## src/rtl/imm_extend_queue.sv

```systemverilog
// imm_extend_queue: immediate extender feeding a DEPTH-entry FIFO.
// Each immediate is extended (sign / zero / upper / sign-magnitude,
// with an optional left shift by 2) as it is presented, and the 32-bit
// result is buffered so decode can run ahead of the execute stage.
//
// Handshake (both sides): a transfer happens on a rising clk edge where
// valid and ready are both 1. in_ready depends only on the registered
// occupancy (and rst_n), never on out_ready, so a pop in the same cycle
// as a full queue does not open a slot until the following cycle.
// out_valid/out_data come straight from storage, so an item pushed at
// edge N appears after edge N, and the head holds steady while stalled.
module imm_extend_queue #(
  parameter int IN_WIDTH  = 16,
  parameter int OUT_WIDTH = 32,
  parameter int DEPTH     = 4,
  parameter int CNT_WIDTH = 3
) (
  input  logic                 clk,
  input  logic                 rst_n,
  input  logic                 in_valid,
  output logic                 in_ready,
  input  logic [IN_WIDTH-1:0]  in_imm,
  input  logic [1:0]           in_mode,
  input  logic                 in_shl2,
  output logic                 out_valid,
  input  logic                 out_ready,
  output logic [OUT_WIDTH-1:0] out_data,
  output logic [CNT_WIDTH-1:0] count
);

  localparam int E     = OUT_WIDTH - IN_WIDTH;
  localparam int PTR_W = (DEPTH > 1) ? $clog2(DEPTH) : 1;
  localparam logic [CNT_WIDTH-1:0] FULL_CNT = CNT_WIDTH'(DEPTH);
  localparam logic [PTR_W-1:0]     LAST_PTR = PTR_W'(DEPTH - 1);

  logic [OUT_WIDTH-1:0] ext_raw;
  logic [OUT_WIDTH-1:0] ext_res;

  logic [OUT_WIDTH-1:0] mem_q [DEPTH];
  logic [PTR_W-1:0]     wr_ptr_q, wr_ptr_d;
  logic [PTR_W-1:0]     rd_ptr_q, rd_ptr_d;
  logic [CNT_WIDTH-1:0] count_q, count_d;

  logic push;
  logic pop;

  // Extend the incoming immediate according to its mode, then optionally
  // scale it to a word offset (bits shifted past the MSB are dropped).
  always_comb begin
    ext_raw = '0;
    case (in_mode)
      2'b00:   ext_raw = {{E{in_imm[IN_WIDTH-1]}}, in_imm};
      2'b01:   ext_raw = {{E{1'b0}}, in_imm};
      2'b10:   ext_raw = {in_imm, {E{1'b0}}};
      default: ext_raw = {in_imm[IN_WIDTH-1], {E{1'b0}}, in_imm[IN_WIDTH-2:0]};
    endcase
    ext_res = in_shl2 ? (ext_raw << 2) : ext_raw;
  end

  assign in_ready  = rst_n && (count_q != FULL_CNT);
  assign out_valid = (count_q != '0);
  assign out_data  = mem_q[rd_ptr_q];
  assign count     = count_q;

  assign push = in_valid && in_ready;
  assign pop  = out_valid && out_ready;

  // Next pointer and occupancy values; pointers wrap at DEPTH-1 so any
  // DEPTH works, not only powers of two.
  always_comb begin
    wr_ptr_d = wr_ptr_q;
    rd_ptr_d = rd_ptr_q;
    count_d  = count_q;
    if (push) begin
      wr_ptr_d = (wr_ptr_q == LAST_PTR) ? '0 : wr_ptr_q + 1'b1;
    end
    if (pop) begin
      rd_ptr_d = (rd_ptr_q == LAST_PTR) ? '0 : rd_ptr_q + 1'b1;
    end
    if (push && !pop) begin
      count_d = count_q + 1'b1;
    end else if (pop && !push) begin
      count_d = count_q - 1'b1;
    end
  end

  // Queue state; reset clears storage too so the head reads 0, not X.
  always_ff @(posedge clk) begin
    if (!rst_n) begin
      wr_ptr_q <= '0;
      rd_ptr_q <= '0;
      count_q  <= '0;
      for (int i = 0; i < DEPTH; i++) begin
        mem_q[i] <= '0;
      end
    end else begin
      wr_ptr_q <= wr_ptr_d;
      rd_ptr_q <= rd_ptr_d;
      count_q  <= count_d;
      if (push) begin
        mem_q[wr_ptr_q] <= ext_res;
      end
    end
  end

endmodule

```

## config.mk

```make
export PLATFORM = ihp-sg13g2
export DESIGN_NAME = imm_extend_queue
export DESIGN_NICKNAME = d
export VERILOG_FILES = /design/src/rtl/imm_extend_queue.sv
export SDC_FILE = /design/constraint.sdc
export NUM_CORES = 1
export LEC_CHECK = 0
export BUFFER_PORTS_ARGS = -buffer_cell sg13g2_buf_2
export CORE_ASPECT_RATIO = 1.2
export CORE_MARGIN = 22
export CORE_UTILIZATION = 50
export CTS_CLUSTER_DIAMETER = 100
export CTS_CLUSTER_SIZE = 8
export DETAILED_ROUTE_END_ITERATION = 10
export PLACE_DENSITY_LB_ADDON = 0.05
export SLEW_MARGIN = 20
export SYNTH_ARGS = -nofsm -noshare
export SYNTH_HDL_FRONTEND = slang
export SYNTH_SLANG_ARGS = --single-unit
```

## constraint.sdc

```tcl
create_clock -name clk -period 1.2 [get_ports clk]
set_input_delay 0.12 -clock clk [delete_from_list [all_inputs] [get_ports clk]]
set_output_delay 0.12 -clock clk [all_outputs]
set_load 0.05 [all_outputs]
```

==> flow_summary.ini, run 1 <==
[cells_and_area]
drive_above_1_share_pct = 17.7
n_antenna_cell = 0
area_delta_synth_final_pct = 28.8
fin_nets = 924
stdcell_area_um2 = 17000
nFillCells = 1211
final_util_pct = 66.1

[synthesis]
avgSynthCellArea_um2 = 21.2
synth_area_leader_cell = dfrbpq_1
synth_top_area_share_pct = 50.7
synth_area_um2 = 13200
ys_warn_count = 1
yosys_register_bits = 137
syn_inst = 624
synth.most_common_cell = dfrbpq_1
netlist-cell-type-count = 33
yosysSeqAreaShare_pct = 50.7
ys.flop_type = dfrbpq_1
ys_top_cells_by_count = dfrbpq_1, mux2_1, and2_1
synth_area_leaders = dfrbpq_1, mux2_1, mux4_1, and2_1, o21ai_1

[clock_network]
cts_tree = built
cts_buffer_depth = 3
clk_pin_slew_ns = 0.03
clock-sinks = 137
clk_latency_ns = 0.38
ctsHoldBuffers = 0
cts-root-buf = buf_8
cts_buffers = 49
cts-htree-levels = 5

[route]
num_vias = 5143
wl_metal4_um = 248
viasPerCell = 5.66
wl_per_cell_um = 28.1
metal3WireLength_um = 10500
metal2Wirelength_um = 14800
drt_iter0_markers = 196
routed_wl_um = 25500
ant_nets = 0
drc_errors = 0
dr.pass1.iters = 4

[min_path]
hold_class = in2reg

[setup_path]
crit_arrival_ns = 1.14
worstSetupPathType = reg2out
setup.worst_path.end_class = output pin
cp_max_fo = 7
startpoint_type = register
crit_required_ns = 1.08

[floorplan]
io_pins = 60
initial_core_util_pct = 51.3
dieArea_um2 = 42800
fp-row-count = 46
die_h_um = 222
tap_cells = 0
core_um2 = 25800
die_w_um = 192

[placement]
dpl.hpwl_um = 19500
place_ws_ns = 0.0224
gp_congestion = 0.485
placed_cell_area_um2 = 15100
portBuffers = 59

[timing]
rsz0062_at_grt = yes
worst_slew_pin_slew_ns = 0.214
max_freq_mhz = 796
finalWorstSetupSlack_ns = -0.0564
slew_headroom_pct = 91.5
report.final.hold_viol_count = 0
period_share_pct = 105
drv_slew = 0
fin_skew_ns = 0.0152
drv_fanout = 1
setup_viol = 27
period_needed_ns = 1.26

[power_and_ir_drop]
power_density_nw_per_um2 = 776
p_leak_uw = 0.680
p_total_uw = 13200
peakVddDrop_mv = 7.08

[outcome]
failed_checks = max-fanout violations, negative setup slack
status = finished with violations

[global_route]
grt_pass1_wl_um = 39600
track_usage_pct = 8.32
grt_pass1_vias = 5586
overflow = 0
antenna_found_initial = 0
grt_max_degree = 17

[job]
drv_cap = 0
[report_power, final]
group	switching (uW)	internal [uW]
registers	56.1	6390
logic	596	563
clock network	1640	3970
total	2300	10900
[cells in the final DEF (no fill, tap or decap), types with 5 or more instances in the layout]
cell / Yosys / routed
tiehi: 1 / 137
buf_4: 2 / 40
nor3_1: 16 / 16
nand2_1: 11 / 10
dfrbpq_2: 0 / 5
nand3_1: 17 / 17
mux4_1: 32 / 32
mux2_1: 126 / 126
o21ai_1: 34 / 34
buf_8: 9 / 54
and2_1: 98 / 98
buf_2: 12 / 36
a21oi_1: 23 / 22
dfrbpq_1: 137 / 132
buf_1: 32 / 46
nand2b_1: 5 / 5
buf_16: 0 / 18
inv_1: 20 / 29
nor2_1: 25 / 25
[layout make-up]
class | count | area [um2] | share of cell area (%)
clock inverter | 9 | 49.0 | 0.288
multi-input combinational | 410 | 5820 | 34.2
clock buffer | 49 | 1500 | 8.83
sequential | 137 | 6720 | 39.5
inverter | 21 | 120 | 0.703
tie | 137 | 994 | 5.84
timing repair buffer | 145 | 1830 | 10.7
[what timing repair did]
| action | 4_1_cts | 5_1_grt |
|---|---|---|
| resized for setup | 47 | 6 |
| pin swaps | 0 | 1 |
| setup endpoints to repair | 32 | 41 |
| setup buffers | 3 | 3 |
[registers in the layout, indices dropped and copies added (netlist names), named ones only]
| register | cells |
|---|---|
| wr_ptr_q | 2 |
| rd_ptr_q | 2 |
| count | 3 |
| mem_q | 128 |
[worst max-delay path: stages (launching register included)]
cell	delay, ns
dfrbpq_2	0.20
buf_8	0.10
buf_4	0.12
mux4_1	0.23
buf_4	0.11
[metrics by stage]
stage / hold WS (ns) / std cells / TNS (ns)
global placement: 0.277 / 844 / 0
detailed placement: 0.285 / 844 / 0
floorplan: 0.267 / 760 / -2.33
global route: 0.0385 / 908 / -3.21
CTS: 0.0470 / 905 / -1.67
finish: 0.0656 / 908 / -0.847
[cell families after synthesis]
family	count (synthesis)	synth area share (%)
and+or+nand+nor	187	12.7
DFF	137	50.7
muxes	158	26.5
buffers and inverters	76	5.28
xor gates and xnor gates	5	0.549
other	1	0.0549
AOI/OAI and AO/OA	60	4.18
[worst paths after layout]
kind	cells after the start	end	slack, ns	startpoint
worst min-delay path	4	rd_ptr_q[1]	0.07	out_ready
worst min register to register	2	mem_q[3][25]	0.29	mem_q[3][25]
worst max register to register	6	mem_q[1][1]	0.07	count[2]
worst max-delay path	4	out_data[4]	-0.06	register
[routing by layer]
| metal | track usage, % | vias to the layer above | part of all wire [%] |
|---|---|---|---|
| Metal4 | 0 | 0 | 0.97 |
| Metal3 | 12.2 | 43 | 41 |
| Metal5 | 0 | - | 0 |
| Metal2 | 22.3 | 2350 | 58 |
| Metal1 | - | 2750 | - |
Note: power is estimated with default switching activity, not from simulation.
==> run 2, diff against run 1 <==
--- a/config.mk
+++ b/config.mk
@@ -6,6 +6,7 @@
 export NUM_CORES = 1
 export LEC_CHECK = 0
 export BUFFER_PORTS_ARGS = -buffer_cell sg13g2_buf_2
+export CAP_MARGIN = 20
 export CORE_ASPECT_RATIO = 1.2
 export CORE_MARGIN = 22
 export CORE_UTILIZATION = 50
==> constraint.sdc (replaced) <==
create_clock -name clk -period 1.4 [get_ports clk]
set_input_delay 0.14 -clock clk [delete_from_list [all_inputs] [get_ports clk]]
set_output_delay 0.14 -clock clk [all_outputs]
set_load 0.05 [all_outputs]
==> run 2 against run 1 <==
  * The flow finishes with violations (max-fanout violations)
  * First-iteration DRC count down 16%
  * Setup slack better by 0.14 ns
  * Largest cell class unchanged
  * Sequential cell count unchanged
  * Sequential share of layout area increased by 1.0 points
  * Non-clock buffer count down 8
==> flow_summary.ini, run 2 (same netlist as run 1, synthesis figures left out) <==
[floorplan]
io_pins = 60
tap_cells = 0
fp-row-count = 46
dieArea_um2 = 42800
initial_core_util_pct = 51.3
core_um2 = 25800
die_w_um = 192
die_h_um = 222

[clock_network]
clk_pin_slew_ns = 0.03
clock-sinks = 137
cts-htree-levels = 5
ctsHoldBuffers = 0
cts_buffers = 49
cts-root-buf = buf_8
clk_latency_ns = 0.37
cts_tree = built
cts_buffer_depth = 3

[timing]
slew_headroom_pct = 86.2
worst_slew_pin_slew_ns = 0.347
drv_fanout = 1
rsz0062_at_grt = no
finalSetupTns_ns = 0
finalWorstSetupSlack_ns = 0.0831
period_needed_ns = 1.32
setup_viol = 0
report.final.hold_viol_count = 0
drv_slew = 0
fin_skew_ns = 0.00424
max_freq_mhz = 759
period_share_pct = 94.1

[setup_path]
setup.worst_path.end_class = output pin
crit_arrival_ns = 1.18
crit_chain = buf_4 > buf_8 > mux4_1 > buf_2
crit_required_ns = 1.26
startpoint_type = register
worst_path_max_delay_cell = mux4_1
worstSetupPathType = reg2out
slowest_delay_ns = 0.25
cp_max_fo = 5

[route]
wl_per_cell_um = 27.6
drc_errors = 0
dr.pass1.iters = 4
ant_nets = 0
num_vias = 5172
viasPerCell = 5.75
drt_iter0_markers = 165
routed_wl_um = 24800

[cells_and_area]
largest-register = mem_q
final_cell_mix = tiehi, dfrbpq_1, mux2_1
fin_nets = 916
stdcell_area_um2 = 16600
final_common_cell = tiehi
finalNonFillerCells = 900
largest_reg_flops = 128
n_antenna_cell = 0
area_delta_synth_final_pct = 25.4
drive_above_1_share_pct = 16.3

[global_route]
grt_pass1_vias = 5636
antenna_found_initial = 0
grt_pass1_wl_um = 38700
overflow = 0
grt_max_degree = 17
track_usage_pct = 8.08

[min_path]
hold_class = in2reg

[placement]
placed_cell_area_um2 = 14900
dp.cells = 839
gp_congestion = 0.492
place_ws_ns = 0.170
portBuffers = 59
dpl.hpwl_um = 19200

[power_and_ir_drop]
power_density_nw_per_um2 = 678
p_leak_uw = 0.696
peakVddDrop_mv = 10.2

[outcome]
status = finished with violations
failed_checks = max-fanout violations

[job]
drv_cap = 0
-- run 2: cell types whose count changed in the layout (fill, tap and decap cells not counted), sizes merged --
cell | previous run | this run
buf | 194 | 186
-- run 2: layer usage --
layer | track usage, % | vias up | wire (um)
Metal5 | 0 | - | 12
Metal4 | 0.180 | 2 | 854
Metal3 | 11.8 | 95 | 10200
Metal2 | 21.5 | 2343 | 13800
Metal1 | - | 2732 | -
-- run 2: path summary, 6_finish.rpt --
kind	to	cells past startpoint	start	slack, ns
setup reg to reg	mem_q[0][20]	6	count[1]	0.18
hold reg to reg	mem_q[3][22]	2	mem_q[3][22]	0.30
hold / removal	mem_q[3][16]	4	in_imm[14]	0.08
setup / recovery	out_data[26]	4	register	0.08
-- run 2: through the flow --
step	utilization, %	total power, uW	hold WS (ns)
global route	64.3	11600	0.0643
finish	64.3	11200	0.0789
CTS	64.0	11300	0.0648
detailed placement	57.9	6460	0.289
global placement	57.9	6450	0.282
floorplan	-	6240	0.267
-- run 2: final cells by class --
cell class              instances  area (um2)
clock buffers                  49        1500
clock inverters                 9        49.0
fillers                      1229        9200
inverters                      21         116
multi-input cells             410        5810
flip-flops and latches        137        6720
tie cells                     137         994
repair buffers                137        1400
-- run 2: report_power, final --
part	switching (uW)	internal, uW
clock network	1400	3400
registers	47.2	5480
logic	492	421
total	1940	9300
-- run 2: what timing repair did --
action / 4_1_cts / 5_1_grt
setup endpoints to repair: 32 / 15
resized for setup: 7 / 4
setup buffers: 1 / 2
-- run 2: critical path, delay by kind of cell (launching register included) --
| family | cells | cell delay (ns) |
|---|---|---|
| buf+inv | 3 | 0.37 |
| flops | 1 | 0.19 |
| mux | 1 | 0.25 |
==> run 3, diff against run 2 <==
--- a/config.mk
+++ b/config.mk
@@ -14,6 +14,7 @@
 export CTS_CLUSTER_SIZE = 8
 export DETAILED_ROUTE_END_ITERATION = 10
 export PLACE_DENSITY_LB_ADDON = 0.05
+export RECOVER_POWER = 100
 export SLEW_MARGIN = 20
 export SYNTH_ARGS = -nofsm -noshare
 export SYNTH_HDL_FRONTEND = slang
==> run 3 against run 2 <==
  * Global-route usage stayed put
  * Sequential cell count unchanged
  * Total power is essentially flat
  * Sequential share of layout area rose by 0.12 points
  * Register-to-register slack worse by 0.07 ns
  * First-iteration DRC count is 18% higher
  * Clock power about the same
  * Critical path depth is the same
  * Hold slack better by 0.0017 ns
  * Combinational power fell by 0.4%
  * Die area is the same
  * The run still ends with max-fanout violations unresolved
  * Critical path type unchanged
  * Utilization decreased by 0.20 points
==> flow_summary.ini, run 3 (same netlist as run 1, synthesis figures left out) <==
[timing]
finalWorstSetupSlack_ns = 0.0802
finalSetupTns_ns = 0
rsz0062_at_grt = no
fin_skew_ns = 0.00436
setup_viol = 0
max_freq_mhz = 758
period_share_pct = 94.3
worst_slew_pin_slew_ns = 0.352
drv_slew = 0
drv_fanout = 1
period_needed_ns = 1.32
hold_ws_ns = 0.0806
report.final.hold_viol_count = 0
slew_headroom_pct = 86.0

[setup_path]
crit_required_ns = 1.26
worstSetupPathType = reg2out
cp_max_fo = 4
startpoint_type = register
crit_arrival_ns = 1.18
setup.worst_path.end_class = output pin
r2r.worst_path.cells = 6

[clock_network]
cts_buffer_depth = 3
clock-sinks = 137
cts-root-buf = buf_8
clk_pin_slew_ns = 0.03
cts-htree-levels = 5
ctsHoldBuffers = 0
cts_tree = built
cts_buffers = 49
clk_latency_ns = 0.37

[cells_and_area]
n_antenna_cell = 0
finalNonFillerCells = 900
final_common_cell = tiehi
multi_input_area_um2 = 5810
area_delta_synth_final_pct = 25.0
final_cell_mix = tiehi, dfrbpq_1, mux2_1
largest-register = mem_q
area.sequential_um2 = 6720
fin_nets = 916
largest_reg_flops = 128
nFillCells = 1236
drive_above_1_share_pct = 15.4

[route]
viasPerCell = 5.75
num_vias = 5172
dr.pass1.iters = 5
drc_errors = 0
ant_nets = 0
wl_per_cell_um = 27.6
drt_iter0_markers = 195
routed_wl_um = 24900

[power_and_ir_drop]
p_leak_uw = 0.697
power_density_nw_per_um2 = 680
peakVddDrop_mv = 10.2
p_total_uw = 11200

[global_route]
grt_pass1_wl_um = 38700
overflow = 0
track_usage_pct = 8.08
grt_max_degree = 17
grt_pass1_vias = 5636
antenna_found_initial = 0

[floorplan]
fp-row-count = 46
die_h_um = 222
io_pins = 60
tap_cells = 0
dieArea_um2 = 42800
core_um2 = 25800
die_w_um = 192
initial_core_util_pct = 51.3

[placement]
portBuffers = 59
dpl.hpwl_um = 19200
gp_congestion = 0.492
place_ws_ns = 0.170
dp.cells = 839

[job]
drv_cap = 0

[outcome]
status = finished with violations
failed_checks = max-fanout violations

[min_path]
hold_class = in2reg
holdPathStages = 4
## run 3: cell count changes in the layout (fill, tap and decap cells not counted)
cell / delta
inv_2: -1
inv_1: +1
buf_2: -1
buf_8: -1
and2_1: +1
buf_4: -4
buf_1: +6
and2_2: -1
## run 3: worst max-delay path: stages, from the launching register on
cell and delay [ns]:
dfrbpq_2 0.19, buf_8 0.09, buf_2 0.14, mux4_1 0.25, buf_2 0.14
## run 3: worst paths after layout
check / to / from / slack, ns
setup / recovery: out_data[15] / register / 0.08
hold / removal: mem_q[3][16] / in_imm[14] / 0.08
setup reg to reg: mem_q[0][9] / count[1] / 0.11
hold reg to reg: mem_q[3][22] / mem_q[3][22] / 0.30
## run 3: metrics by stage
step | instance area [um2] | utilization [%]
CTS | 16500 | 64.0
global route | 16500 | 64.1
floorplan | 14200 | -
detailed placement | 14900 | 57.9
finish | 16500 | 64.1
global placement | 14900 | 57.9
## run 3: repair_timing
item,in CTS,in global routing
gates resized for setup,7,4
endpoints found under the setup margin,32,15
endpoints found under the hold margin,0,0
setup buffers,1,2
## run 3: power by group
group          switching, uW  internal (uW)  total [uW]
Sequential              47.1           5480        5530
Combinational            493            416         909
Clock                   1400           3400        4800
## run 3: layout make-up
type / count / share of cell area [%]
timing repair buffer: 137 / 8.16
clock inverter: 9 / 0.296
inverter: 21 / 0.691
multi-input combinational: 410 / 35.1
tie: 137 / 6.01
clock buffer: 49 / 9.10
sequential: 137 / 40.6
## run 3: layer usage
layer | routed length, um | track usage (%) | up-vias
Metal5 | 0 | 0 | -
Metal4 | 642 | 0.180 | 0
Metal3 | 10200 | 11.8 | 94
Metal2 | 14100 | 21.5 | 2345
Metal1 | - | - | 2733
